File: src/rtl/mem_port_arbiter_if.sv
// Shared-RAM port bundle: datapath fetch/data requests on one side, RAM strobes on the other.
// The arbiter takes the slave view; the environment (datapath plus RAM) takes the master view.
interface mem_port_arbiter_if;
    logic        iREN;
    logic [31:0] iaddr;
    logic        ihit;
    logic [31:0] iload;
    logic        dREN;
    logic        dWEN;
    logic [31:0] daddr;
    logic [31:0] dstore;
    logic        dhit;
    logic [31:0] dload;
    logic        ramREN;
    logic        ramWEN;
    logic [31:0] ramaddr;
    logic [31:0] ramstore;
    logic [31:0] ramload;
    logic        ramready;
    logic        proto_err;

    modport slave (
        input  iREN, iaddr, dREN, dWEN, daddr, dstore, ramload, ramready,
        output ihit, iload, dhit, dload, ramREN, ramWEN, ramaddr, ramstore, proto_err
    );

    modport master (
        output iREN, iaddr, dREN, dWEN, daddr, dstore, ramload, ramready,
        input  ihit, iload, dhit, dload, ramREN, ramWEN, ramaddr, ramstore, proto_err
    );
endinterface

File: src/rtl/mem_port_arbiter.sv
// Arbitrates the single RAM port between instruction fetch and data access, data first,
// with a starvation bound that forces a fetch after STARVE_LIMIT consecutive data grants.
module mem_port_arbiter #(
    parameter int unsigned STARVE_LIMIT = 4
) (
    input logic          CLK,
    input logic          RST,
    mem_port_arbiter_if.slave bus
);
    typedef enum logic [1:0] {StIdle, StIacc, StDacc} state_e;

    localparam logic [3:0] Limit = 4'(STARVE_LIMIT);

    state_e      state_q;
    logic [3:0]  starve_q;
    logic        ren_q;
    logic        wen_q;
    logic        perr_q;
    logic [31:0] addr_q;
    logic [31:0] store_q;

    logic d_req;
    logic fetch_wins;
    logic ihit_w;
    logic dhit_w;

    assign d_req      = bus.dREN | bus.dWEN;
    assign fetch_wins = bus.iREN & (~d_req | (starve_q >= Limit));

    always_ff @(posedge CLK) begin
        if (RST) begin
            state_q  <= StIdle;
            starve_q <= 4'd0;
            ren_q    <= 1'b0;
            wen_q    <= 1'b0;
            perr_q   <= 1'b0;
            addr_q   <= 32'd0;
            store_q  <= 32'd0;
        end else begin
            case (state_q)
                StIdle: begin
                    if (fetch_wins) begin
                        state_q  <= StIacc;
                        starve_q <= 4'd0;
                        ren_q    <= 1'b1;
                        wen_q    <= 1'b0;
                        addr_q   <= bus.iaddr;
                        store_q  <= 32'd0;
                    end else if (d_req) begin
                        state_q  <= StDacc;
                        // Only grants that actually pass over a waiting fetch count.
                        if (!bus.iREN) begin
                            starve_q <= 4'd0;
                        end else if (starve_q < Limit) begin
                            starve_q <= starve_q + 4'd1;
                        end
                        ren_q    <= ~bus.dWEN;
                        wen_q    <= bus.dWEN;
                        addr_q   <= bus.daddr;
                        store_q  <= bus.dstore;
                        if (bus.dREN && bus.dWEN) begin
                            perr_q <= 1'b1;
                        end
                    end
                end
                StIacc, StDacc: begin
                    if (bus.ramready) begin
                        state_q <= StIdle;
                        ren_q   <= 1'b0;
                        wen_q   <= 1'b0;
                        addr_q  <= 32'd0;
                        store_q <= 32'd0;
                    end
                end
                default: state_q <= StIdle;
            endcase
        end
    end

    // A dropped request still lets the RAM finish, but the hit is withheld.
    assign ihit_w = ~RST & (state_q == StIacc) & bus.ramready & bus.iREN;
    assign dhit_w = ~RST & (state_q == StDacc) & bus.ramready & d_req;

    assign bus.ihit      = ihit_w;
    assign bus.dhit      = dhit_w;
    assign bus.iload     = ihit_w ? bus.ramload : 32'd0;
    assign bus.dload     = dhit_w ? bus.ramload : 32'd0;
    assign bus.ramREN    = ren_q;
    assign bus.ramWEN    = wen_q;
    assign bus.ramaddr   = addr_q;
    assign bus.ramstore  = store_q;
    assign bus.proto_err = perr_q;
endmodule

File: src/flat_wrapper.sv
// flat-port wrapper written by rule: the top's interface ports become plain ports
module mem_port_arbiter_flat 
#(
    parameter int unsigned STARVE_LIMIT = 4
)
  (CLK, RST, bus_iREN, bus_iaddr, bus_dREN, bus_dWEN, bus_daddr, bus_dstore, bus_ramload, bus_ramready, bus_ihit, bus_iload, bus_dhit, bus_dload, bus_ramREN, bus_ramWEN, bus_ramaddr, bus_ramstore, bus_proto_err);
  mem_port_arbiter_if bus_i ();
  input logic CLK;
  input logic RST;
  input wire logic [$bits(bus_i.iREN)-1:0] bus_iREN;
  input wire logic [$bits(bus_i.iaddr)-1:0] bus_iaddr;
  input wire logic [$bits(bus_i.dREN)-1:0] bus_dREN;
  input wire logic [$bits(bus_i.dWEN)-1:0] bus_dWEN;
  input wire logic [$bits(bus_i.daddr)-1:0] bus_daddr;
  input wire logic [$bits(bus_i.dstore)-1:0] bus_dstore;
  input wire logic [$bits(bus_i.ramload)-1:0] bus_ramload;
  input wire logic [$bits(bus_i.ramready)-1:0] bus_ramready;
  output wire logic [$bits(bus_i.ihit)-1:0] bus_ihit;
  output wire logic [$bits(bus_i.iload)-1:0] bus_iload;
  output wire logic [$bits(bus_i.dhit)-1:0] bus_dhit;
  output wire logic [$bits(bus_i.dload)-1:0] bus_dload;
  output wire logic [$bits(bus_i.ramREN)-1:0] bus_ramREN;
  output wire logic [$bits(bus_i.ramWEN)-1:0] bus_ramWEN;
  output wire logic [$bits(bus_i.ramaddr)-1:0] bus_ramaddr;
  output wire logic [$bits(bus_i.ramstore)-1:0] bus_ramstore;
  output wire logic [$bits(bus_i.proto_err)-1:0] bus_proto_err;
  assign bus_i.iREN = bus_iREN;
  assign bus_i.iaddr = bus_iaddr;
  assign bus_i.dREN = bus_dREN;
  assign bus_i.dWEN = bus_dWEN;
  assign bus_i.daddr = bus_daddr;
  assign bus_i.dstore = bus_dstore;
  assign bus_i.ramload = bus_ramload;
  assign bus_i.ramready = bus_ramready;
  assign bus_ihit = bus_i.ihit;
  assign bus_iload = bus_i.iload;
  assign bus_dhit = bus_i.dhit;
  assign bus_dload = bus_i.dload;
  assign bus_ramREN = bus_i.ramREN;
  assign bus_ramWEN = bus_i.ramWEN;
  assign bus_ramaddr = bus_i.ramaddr;
  assign bus_ramstore = bus_i.ramstore;
  assign bus_proto_err = bus_i.proto_err;
  mem_port_arbiter #(.STARVE_LIMIT(STARVE_LIMIT)) u_core (.CLK(CLK), .RST(RST), .bus(bus_i));
endmodule
File: config.mk
export PLATFORM = ihp-sg13g2
export DESIGN_NAME = mem_port_arbiter_flat
export DESIGN_NICKNAME = d
export VERILOG_FILES = /design/src/rtl/mem_port_arbiter_if.sv /design/src/rtl/mem_port_arbiter.sv /design/src/flat_wrapper.sv
export SDC_FILE = /design/constraint.sdc
export NUM_CORES = 1
export LEC_CHECK = 0
export BUFFER_PORTS_ARGS = -buffer_cell sg13g2_buf_2
export CAP_MARGIN = 40
export CORE_ASPECT_RATIO = 0.9
export CORE_MARGIN = 20
export CORE_UTILIZATION = 46
export DETAILED_ROUTE_END_ITERATION = 7
export GPL_ROUTABILITY_DRIVEN = 0
export PLACE_DENSITY = 0.83
export SLEW_MARGIN = 20
export SYNTH_ARGS = -nofsm -noshare
export SYNTH_HDL_FRONTEND = slang
export SYNTH_SLANG_ARGS = --single-unit
File: constraint.sdc
create_clock -name CLK -period 1.26 [get_ports CLK]
set_input_delay 0.252 -clock CLK [delete_from_list [all_inputs] [get_ports CLK]]
set_output_delay 0.252 -clock CLK [all_outputs]
set_load 0.01 [all_outputs]
Word level (Yosys, flattened, before mapping)
Index checks and enable logic that the tools add are counted.
- flip-flop bits (word level): 73
- latch bits: 0
- bits in writable memories: 0
- bits in read-only memories: 0
- input bits: 134
- output and inout bits: 133
- logic and storage cells: 61
- memories: 0
- $add $sub $neg: 1
- multiply operators: 0
- divide/modulo/power cells: 0
- order comparisons: 2
- equal/unequal tests: 5
- shift-type cells: 0
- muxes and demuxes: 24
- bitwise operators: 13
- reduce and logical (&&, ||, !) cells: 9
- operator list (kind ; number):
    32-bit 2-to-1 mux ; 7
    32-bit case mux with 2 select lines ; 2
    4-bit 2-to-1 mux ; 4
    1-bit bitwise AND ; 7
    2-bit 2-to-1 mux ; 3
    3-bit by 1-bit != test with 1-bit output, second input constant ; 2
    3-bit AND reduction ; 2
    1-bit 2-to-1 mux ; 5
    4-bit by 1-bit adder with 4-bit output, second input constant ; 1
    4-bit by 3-bit >= comparator with 1-bit output, second input constant ; 1
    4-bit by 3-bit less-than comparator with 1-bit output, second input constant ; 1
    1-bit inverter ; 4
    1-bit case mux with 2 select lines ; 2
    2-bit case mux with 2 select lines ; 1
    4-bit AND reduction ; 1
    2-bit nonzero test ; 2
    2-bit by 1-bit equality test with 1-bit output, second input constant ; 1
    2-bit equality test, second input constant ; 1
    2-bit logical NOT ; 1
    2-bit != test, second input constant ; 1
    1-bit OR ; 2
    2-bit AND reduction ; 1
    2-bit OR reduction ; 1
    1-bit logical AND ; 1

Depth between registers and ports, before layout
Gate-level depths: netlist of run 1.
- depth after elaboration: 6
- depth in mapped cells: 8
- depth with buffers taken out: 4

Least setup slack after synthesis of run 1
No wires, ideal clock.
- kind: input -> output
- start point: in bus_dWEN
- end point: out bus_dload[22]
- arrival: 0.959 ns
- data required time: 1.008 ns
- setup slack: 0.049 ns
- stages on the path: 7
- cells stage by stage: buf_4 or2_1 buf_2 and4_1 buf_2 buf_2 and2_1
- longest elaborated chain between the ends: 3
- ends and longest elaborated chain (what ; RTL line ; text):
    start: declaration ; flat_wrapper.sv:13 ; input wire logic [$bits(bus_i.dWEN)-1:0] bus_dWEN;
    1-bit OR ; mem_port_arbiter.sv:27 ; assign d_req = bus.dREN | bus.dWEN;
    1-bit bitwise AND ; mem_port_arbiter.sv:82 ; assign dhit_w = ~RST & (state_q == StDacc) & bus.ramready & d_req;
    named net bus_dhit ; flat_wrapper.sv:20 ; output wire logic [$bits(bus_i.dhit)-1:0] bus_dhit;
    32-bit 2-to-1 mux ; mem_port_arbiter.sv:87 ; assign bus.dload = dhit_w ? bus.ramload : 32'd0;
    end: declaration ; flat_wrapper.sv:21 ; output wire logic [$bits(bus_i.dload)-1:0] bus_dload;
The timed path passes the listed nets, and every way through them passes these cells.

Worst setup path after layout of run 1
- start point: reg u_core.state_q[0]
- end point: out bus_dload[15]
- longest elaborated chain between the ends: 5
- ends and longest elaborated chain (what ; RTL line ; text):
    start: declaration ; mem_port_arbiter.sv:14 ; state_e state_q;
    start signal: assignment ; mem_port_arbiter.sv:32 ; state_q <= StIdle;
    start signal: assignment ; mem_port_arbiter.sv:43 ; state_q <= StIacc;
    start signal: assignment ; mem_port_arbiter.sv:50 ; state_q <= StDacc;
    2-bit equality test ; mem_port_arbiter.sv:82 ;
    1-bit bitwise AND (3 in series) ; mem_port_arbiter.sv:82 ;
    32-bit 2-to-1 mux ; mem_port_arbiter.sv:87 ;
Every way passes these cells.

==> run_results.csv, run 1 <==
group,metric,value,unit
run_status,outcome,"finished, violations left",
run_status,violations,"max-fanout violations, negative setup slack",
cts,cts_buffers,17,
floorplanning,die_w,175,um
critical_path,cp-end-kind,"output port",
critical_path,cp-start-kind,"flop",
timing,period_share,115,%
floorplanning,core.rowCount,31,
critical_path,reg2reg_to,"u_core.bus.ramstore[28]",
critical_path,worst-setup-path-type,"reg2out",
critical_path,max_stage_delay,0.19,ns
finish,final_nets,1016,
timing,rsz0062_at_grt,"true",
floorplanning,pin_count,267,
finish,utilization,74.5,%
logic_synthesis,yosys.cell_types.count,32,
critical_path,crit_arrival,1.20,ns
timing,drv_fanout,1,
grt,grt_pass1_vias,4805,
critical_path,path_max_fanout,8,
logic_synthesis,ys.warnings.count,1,
timing,max_clock_freq,0.689,GHz
route,highest_layer,"Metal4",
logic_synthesis,synth.avg_cell_area,15.8,um^2
critical_path,critPathRequiredTime,1.01,ns
timing,clock_skew,0.00308,ns
cts,tritoncts,"done",
finish,syn_to_final_growth,56.2,%
timing,maxSlewHeadroom,90.6,%
grt,grt_pass1_wl,34500,um
grt,grt_overflow,0,
floorplanning,tapCellCount,0,
finish,fillers,719,
route,avgRoutedWirePerCell,26.6,um
cts,clkTransAtPathRegs,0.03,ns
cts,htreeDepth,4,
power_and_ir_drop,power.density,508,mW/mm^2
grt,antenna_found_initial,0,
timing,finalSetupViolCount,66,
timing,hold_violations,0,
critical_path,crit_chain,"buf_2 -> nor2b_2 -> and4_2 -> buf_8 -> buf_8 -> and2_1 -> buf_2",
timing,slew_violations,0,
timing,tightestPinTransition,0.236,ns
finish,antenna_cells,0,
cts,cts_hold_buf,0,
route,dr.pass1.iters,4,
route,via_per_inst,5.25,
route,dr.first_iter.drc_count,204,
worst_hold_path,min_path_type,"in2reg",
worst_hold_path,worstHoldEndpoint,"u_core.bus.ramstore[15]",
worst_hold_path,min_path_cells,3,
floorplanning,start_util,47.7,%
finish,drive_gt1_share,38.7,%
critical_path,crit_path_top_delay_cell,"dfrbpq_2",
placement,dp.cells,846,
route,metal4_length,590,um
power_and_ir_drop,peakVddDrop,10100,uV
power_and_ir_drop,power.leakage,350,nW
placement,portBuffers,266,
floorplanning,dieHeight,161,um
route,dr_total_vias,4662,
timing,setup_tns,-10.64,ns
route,drtAntennaViolNets,0,
critical_path,rr_worst_depth,7,
grt,grt_max_degree,17,
floorplanning,core_area,0.0157,mm^2
cts,clk_path_buf_depth,2,
timing,timing.final.ws_setup,-0.191,ns
critical_path,r2r-start,"u_core.state_q[1]",
cts,insertion_delay,0.33,ns
logic_synthesis,syn-cell-area,0.00751,mm^2
floorplanning,die_area,0.0282,mm^2
timing,finalCriticalPeriod,1.45,ns
route,metal3WireLength,11200,um
worst_hold_path,worstHoldStart,"bus_dstore[15]",
route,wl,23600,um
finish,final_cells,888,
critical_path,reg2reg_slack,0.05,ns
logic_synthesis,ys_ff_latch,72,
route,route.detailed.drc,0,
route,wl_metal2,11800,um
placement,hpwl,19400,um
logic_synthesis,ys_seq_area_share,47.0,%
run,max_cap_viol_count,0,
grt,track_usage,11.0,%
logic_synthesis,synth_cells,476,
cts,cts.root.buffer_cell,"buf_4",
cts,cts_sinks,72,
## timing repair
item / 4_1_cts / 5_1_grt
setup buffers: 6 / 11
gates cloned: 0 / 0
pin swaps: 59 / 6
gates resized for setup: 32 / 18
endpoints found under the setup margin: 68 / 106
## Yosys cell counts, drive strengths merged
library cell	number	area (um^2)
a21o	1	12.7
a21oi	38	350
a22oi	34	369
and2	65	590
and3	32	406
and4	2	29.0
buf	47	512
dfrbpq	72	3530
inv	22	122
mux2	16	290
nand2	22	160
nand2b	1	9.07
nand3	50	454
nand3b	1	12.7
nand4	2	21.8
nor2	23	171
nor2b	20	181
nor3	2	25.4
nor4	2	43.5
o21ai	19	172
or2	2	20.0
or3	1	12.7
tiehi	1	7.26
xnor2	1	14.5
## layer usage
layer	GRT usage, %	vias to the layer above
Metal1	-	2427
Metal4	0.210	0
Metal3	18.3	110
Metal5	0	-
Metal2	26.3	2125
## cells by family (layout without fill, tap and decap cells)
kind of cell,count (synthesis),after routing,share of synthesized area (%)
DFF,72,72,47.0
AOI/OAI and AO/OA,92,92,12.0
muxes,16,16,3.86
and+or+nand+nor,225,225,28.4
xor gates and xnor gates,1,1,0.193
buffers and inverters,69,410,8.43
other,1,72,0.0966
## cell type report
| type | count | area (um^2) | area share (%) |
|---|---|---|---|
| clock buffers | 17 | 392 | 3.34 |
| clock inverters | 8 | 43.5 | 0.371 |
| inverters | 22 | 122 | 1.04 |
| multi-input cells | 334 | 3360 | 28.6 |
| flip-flops and latches | 72 | 3530 | 30.1 |
| tie cells | 72 | 523 | 4.45 |
| repair buffers | 363 | 3760 | 32.1 |
## through the flow
| step | setup slack (ns) | power (mW) | hold WS, ns | area (um^2) |
|---|---|---|---|---|
| finish | -0.191 | 5.97 | 0.0789 | 11700 |
| global route | -0.240 | 6.19 | 0.0573 | 11700 |
| CTS | -0.229 | 5.95 | 0.0630 | 11500 |
| detailed placement | -0.0673 | 4.31 | 0.290 | 10700 |
| global placement | -0.00440 | 4.27 | 0.286 | 10700 |
| floorplan | 0.0487 | 3.86 | 0.291 | 8030 |
## registers in the layout (all words and copies together) (netlist names)
| signal | cells |
|---|---|
| u_core.bus.ramstore | 32 |
| u_core.bus.ramWEN | 1 |
| u_core.bus.ramREN | 1 |
| u_core.bus.ramaddr | 32 |
| u_core.starve_q | 3 |
| u_core.bus.proto_err | 1 |
| u_core.state_q | 2 |
## where the power goes
group / total, mW / internal [mW] / switching [mW]
clock network: 1.62 / 0.975 / 0.649
registers: 3.36 / 3.30 / 0.0545
logic: 0.983 / 0.500 / 0.483
## worst max path at each step
stage                            end  cells after the start              start  slack [ns]
2_1_floorplan          bus_dload[22]                      7           bus_dWEN        0.05
3_3_place_gp   u_core.bus.ramaddr[4]                      8           bus_dREN      -0.004
3_5_place_dp   u_core.bus.ramaddr[5]                      8           bus_dREN       -0.07
4_1_cts                 bus_dload[4]                      6  u_core.state_q[0]       -0.23
5_1_grt                bus_dload[15]                      7  u_core.state_q[0]       -0.24
6_report               bus_dload[15]                      7  u_core.state_q[0]       -0.19
## cells in the final DEF, fill, tap and decap left out, types with 6 or more instances in the layout
cell / synthesis / routed
nand3_1: 50 / 50
o21ai_1: 19 / 19
buf_2: 19 / 279
buf_4: 3 / 8
buf_16: 0 / 6
mux2_1: 16 / 16
nor2b_1: 20 / 18
dfrbpq_1: 72 / 70
inv_1: 21 / 29
and3_1: 32 / 32
buf_8: 7 / 37
nor2_1: 22 / 21
tiehi: 1 / 72
and2_1: 65 / 65
buf_1: 18 / 50
a22oi_1: 34 / 34
nand2_1: 22 / 22
a21oi_1: 37 / 37
## worst max-delay path: cells and delay by family, from the launching register on
kind | cells | cell delay, ns
buf+inv | 4 | 0.35
simple gates | 3 | 0.32
flops | 1 | 0.19
Note: power is estimated with default switching activity, not from simulation.
==> inputs of run 2 (changes only) <==
--- a/config.mk
+++ b/config.mk
@@ -5,14 +5,15 @@
 export SDC_FILE = /design/constraint.sdc
 export NUM_CORES = 1
 export LEC_CHECK = 0
+export ABC_AREA = 1
 export BUFFER_PORTS_ARGS = -buffer_cell sg13g2_buf_2
 export CAP_MARGIN = 40
 export CORE_ASPECT_RATIO = 0.9
 export CORE_MARGIN = 20
-export CORE_UTILIZATION = 46
+export CORE_UTILIZATION = 47
 export DETAILED_ROUTE_END_ITERATION = 7
 export GPL_ROUTABILITY_DRIVEN = 0
-export PLACE_DENSITY = 0.83
+export PLACE_DENSITY = 0.84
 export SLEW_MARGIN = 20
 export SYNTH_ARGS = -nofsm -noshare
 export SYNTH_HDL_FRONTEND = slang
==> run_results.csv, run 2 <==
group,metric,value,unit
critical_path,crit_arrival,1.16,ns
floorplanning,pin_count,267,
power_and_ir_drop,seqPwrFrac,55.2,%
route,dr_total_vias,5079,
grt,track_usage,11.6,%
timing,hold_violations,0,
power_and_ir_drop,switching_share,21.4,%
power_and_ir_drop,pwr-share-clk,26.3,%
power_and_ir_drop,power.leakage,320,nW
grt,grt_pass1_vias,5078,
timing,rsz0062_at_grt,"true",
cts,insertion_delay,0.33,ns
timing,drv_fanout,1,
power_and_ir_drop,peakVddDrop,18800,uV
worst_hold_path,min_path_type,"in2reg",
cts,clk_path_buf_depth,2,
finish,syn_to_final_growth,58.3,%
timing,maxSlewHeadroom,90.1,%
critical_path,worst-setup-path-type,"reg2out",
timing,hold_slack,0.104,ns
run,max_cap_viol_count,0,
power_and_ir_drop,p_switching,1.32,mW
grt,antenna_found_initial,0,
logic_synthesis,ys_ff_latch,72,
finish,final_cell_mix,"280 x buf_2, 116 x nand2_1, 90 x inv_1",
cts,cts.root.buffer_cell,"buf_4",
critical_path,cp-start-kind,"flop",
finish,utilization,76.7,%
logic_synthesis,synthTopCellsByCount,"119 x nand2_1, 88 x nor2_1, 86 x inv_1, 76 x nand3_1, 72 x dfrbpq_1",
finish,final_nets,1127,
grt,grt_overflow,0,
timing,clock_skew,0.00503,ns
critical_path,cp-end-kind,"output port",
timing,period_share,112,%
cts,cts_buffers,17,
logic_synthesis,syn-cell-area,0.00761,mm^2
power_and_ir_drop,power_frac_comb,18.5,%
logic_synthesis,yosys.area.top_type,"dfrbpq_1",
timing,finalCriticalPeriod,1.42,ns
critical_path,path_max_fanout,6,
timing,finalSetupViolCount,64,
logic_synthesis,synth_top_area_share,46.4,%
timing,tightestPinTransition,0.247,ns
route,wl,24800,um
logic_synthesis,synth_area_leaders,"dfrbpq_1 46%, nand2_1 11%, nand3_1 9.1%, nor2_1 8.4%, a21oi_1 7.2%",
route,route.detailed.drc,0,
logic_synthesis,synth.avg_cell_area,13.0,um^2
cts,clkTransAtPathRegs,0.03,ns
run_status,violations,"max-fanout violations, negative setup slack",
logic_synthesis,yosys.cell_types.count,21,
floorplanning,start_util,48.5,%
floorplanning,die_w,174,um
critical_path,crit_family,"buffers and inverters",
logic_synthesis,synth.most_common_cell,"nand2_1",
grt,gr-usage-metal2,31.7,%
route,dr.first_iter.drc_count,327,
critical_path,max_stage_delay,0.20,ns
floorplanning,core.rowCount,31,
route,via_per_inst,5.08,
timing,max_clock_freq,0.706,GHz
finish,drive_gt1_share,39.6,%
placement,portBuffers,266,
power_and_ir_drop,power.density,513,mW/mm^2
logic_synthesis,ys.warnings.count,1,
finish,final_area,0.0120,mm^2
finish,final_common_cell,"buf_2",
critical_path,crit_path_top_delay_cell,"dfrbpq_2",
cts,tritoncts,"done",
grt,grt_util_metal3,16.3,%
logic_synthesis,ys_seq_area_share,46.4,%
floorplanning,tapCellCount,0,
route,drtAntennaViolNets,0,
critical_path,crit_chain,"inv_4 -> nand2_2 -> nor3_2 -> inv_2 -> buf_16 -> buf_16 -> nor2_2 -> buf_2",
run_status,outcome,"finished, violations left",
timing,timing.final.ws_setup,-0.156,ns
placement,placed_cell_area,0.0108,mm^2
floorplanning,dieHeight,161,um
cts,htreeDepth,4,
logic_synthesis,ys.flop_type,"dfrbpq_1",
logic_synthesis,synth_cells,586,
floorplanning,core_area,0.0157,mm^2
timing,slew_violations,0,
grt,grt_max_degree,17,
floorplanning,die_area,0.0280,mm^2
grt,use_metal4,0.421,%
route,dr.pass1.iters,5,
grt,grt_pass1_wl,36600,um
critical_path,critPathRequiredTime,1.01,ns
power_and_ir_drop,internal-power,4.86,mW
grt,grt.busiest_layer,"Metal2",
critical_path,critPathBufInv,5,
cts,cts_sinks,72,
placement,hpwl,19000,um
finish,antenna_cells,0,
critical_path,timing.critical_path.mode_cell,"buf_16",
route,avgRoutedWirePerCell,24.8,um
==> run 2: changes by cell type in the layout (fill, tap and decap cells not counted), moves of 5 or more <==
cell,change
a21oi_1,+23
a22oi_1,-34
and2_1,-65
and3_1,-32
buf_4,-5
inv_1,+61
mux2_1,-16
nand2_1,+94
nand3_1,+26
nor2_1,+14
nor2_2,+55
o21ai_1,-11
==> run 2: routing by layer <==
metal	share of wire, %	wire [um]
Metal5	0.020	5
Metal4	4.5	1110
Metal3	39	9710
Metal2	56	14000
==> run 2: logic make-up after synthesis <==
| logic type | share of synthesized area (%) |
|---|---|
| other | 0.0954 |
| AND/OR/NAND/NOR | 32.8 |
| flip-flops | 46.4 |
| XOR/XNOR | 0.191 |
| buffers and inverters | 12.3 |
| AO/OA/AOI/OAI | 8.30 |
==> run 2: stage by stage <==
| stage | std cells | power, mW | TNS (ns) | setup WS (ns) |
|---|---|---|---|---|
| CTS | 998 | 6.11 | -7.04 | -0.144 |
| detailed placement | 959 | 4.45 | -0.155 | -0.0208 |
| global route | 999 | 6.40 | -12.79 | -0.252 |
| finish | 999 | 6.18 | -6.85 | -0.156 |
| global placement | 959 | 4.43 | 0 | 0.0158 |
| floorplan | 657 | 3.95 | 0 | 0.0321 |
==> run 2: worst min-delay path: cells and delay by family <==
| family | cells | cell delay [ns] |
|---|---|---|
| buffers and inverters | 1 | 0.06 |
| and+or+nand+nor | 1 | 0.03 |
| AOI/OAI and AO/OA | 1 | 0.05 |
==> run 2: path summary, 6_finish.rpt <==
| check | slack, ns | endpoint | depth (start not counted) | from |
|---|---|---|---|---|
| setup / recovery | -0.16 | bus_dload[14] | 8 | u_core.state_q[0] |
| hold / removal | 0.10 | u_core.bus.ramstore[13] | 3 | bus_dstore[13] |
| setup reg to reg | 0.03 | u_core.bus.ramstore[21] | 9 | u_core.state_q[0] |
| hold reg to reg | 0.29 | u_core.bus.proto_err | 2 | u_core.bus.proto_err |
==> run 2: area by class of cell <==
cell class | instances | area (um^2)
Clock inverter | 8 | 43.5
Multi-Input combinational cell | 385 | 3350
Tie cell | 72 | 523
Clock buffer | 17 | 392
Inverter | 89 | 515
Fill cell | 722 | 3650
Sequential cell | 72 | 3530
Timing Repair Buffer | 356 | 3690
==> run 2: repair_timing <==
| item | 4_1_cts | 5_1_grt |
|---|---|---|
| resized for setup | 61 | 51 |
| hold buffers | 0 | 0 |
| setup endpoints to repair | 64 | 108 |
| pin swaps | 3 | 10 |
| endpoints found under the hold margin | 0 | 0 |
| setup buffers | 14 | 10 |
==> run 2: power groups by stage <==
stage | Clock, mW | Combinational [mW] | Sequential (mW)
global placement | 0 | 1.00 | 3.43
detailed placement | 0 | 1.01 | 3.44
global route | 1.72 | 1.26 | 3.42
floorplan | 0 | 0.484 | 3.47
CTS | 1.64 | 1.06 | 3.41
finish | 1.62 | 1.14 | 3.41
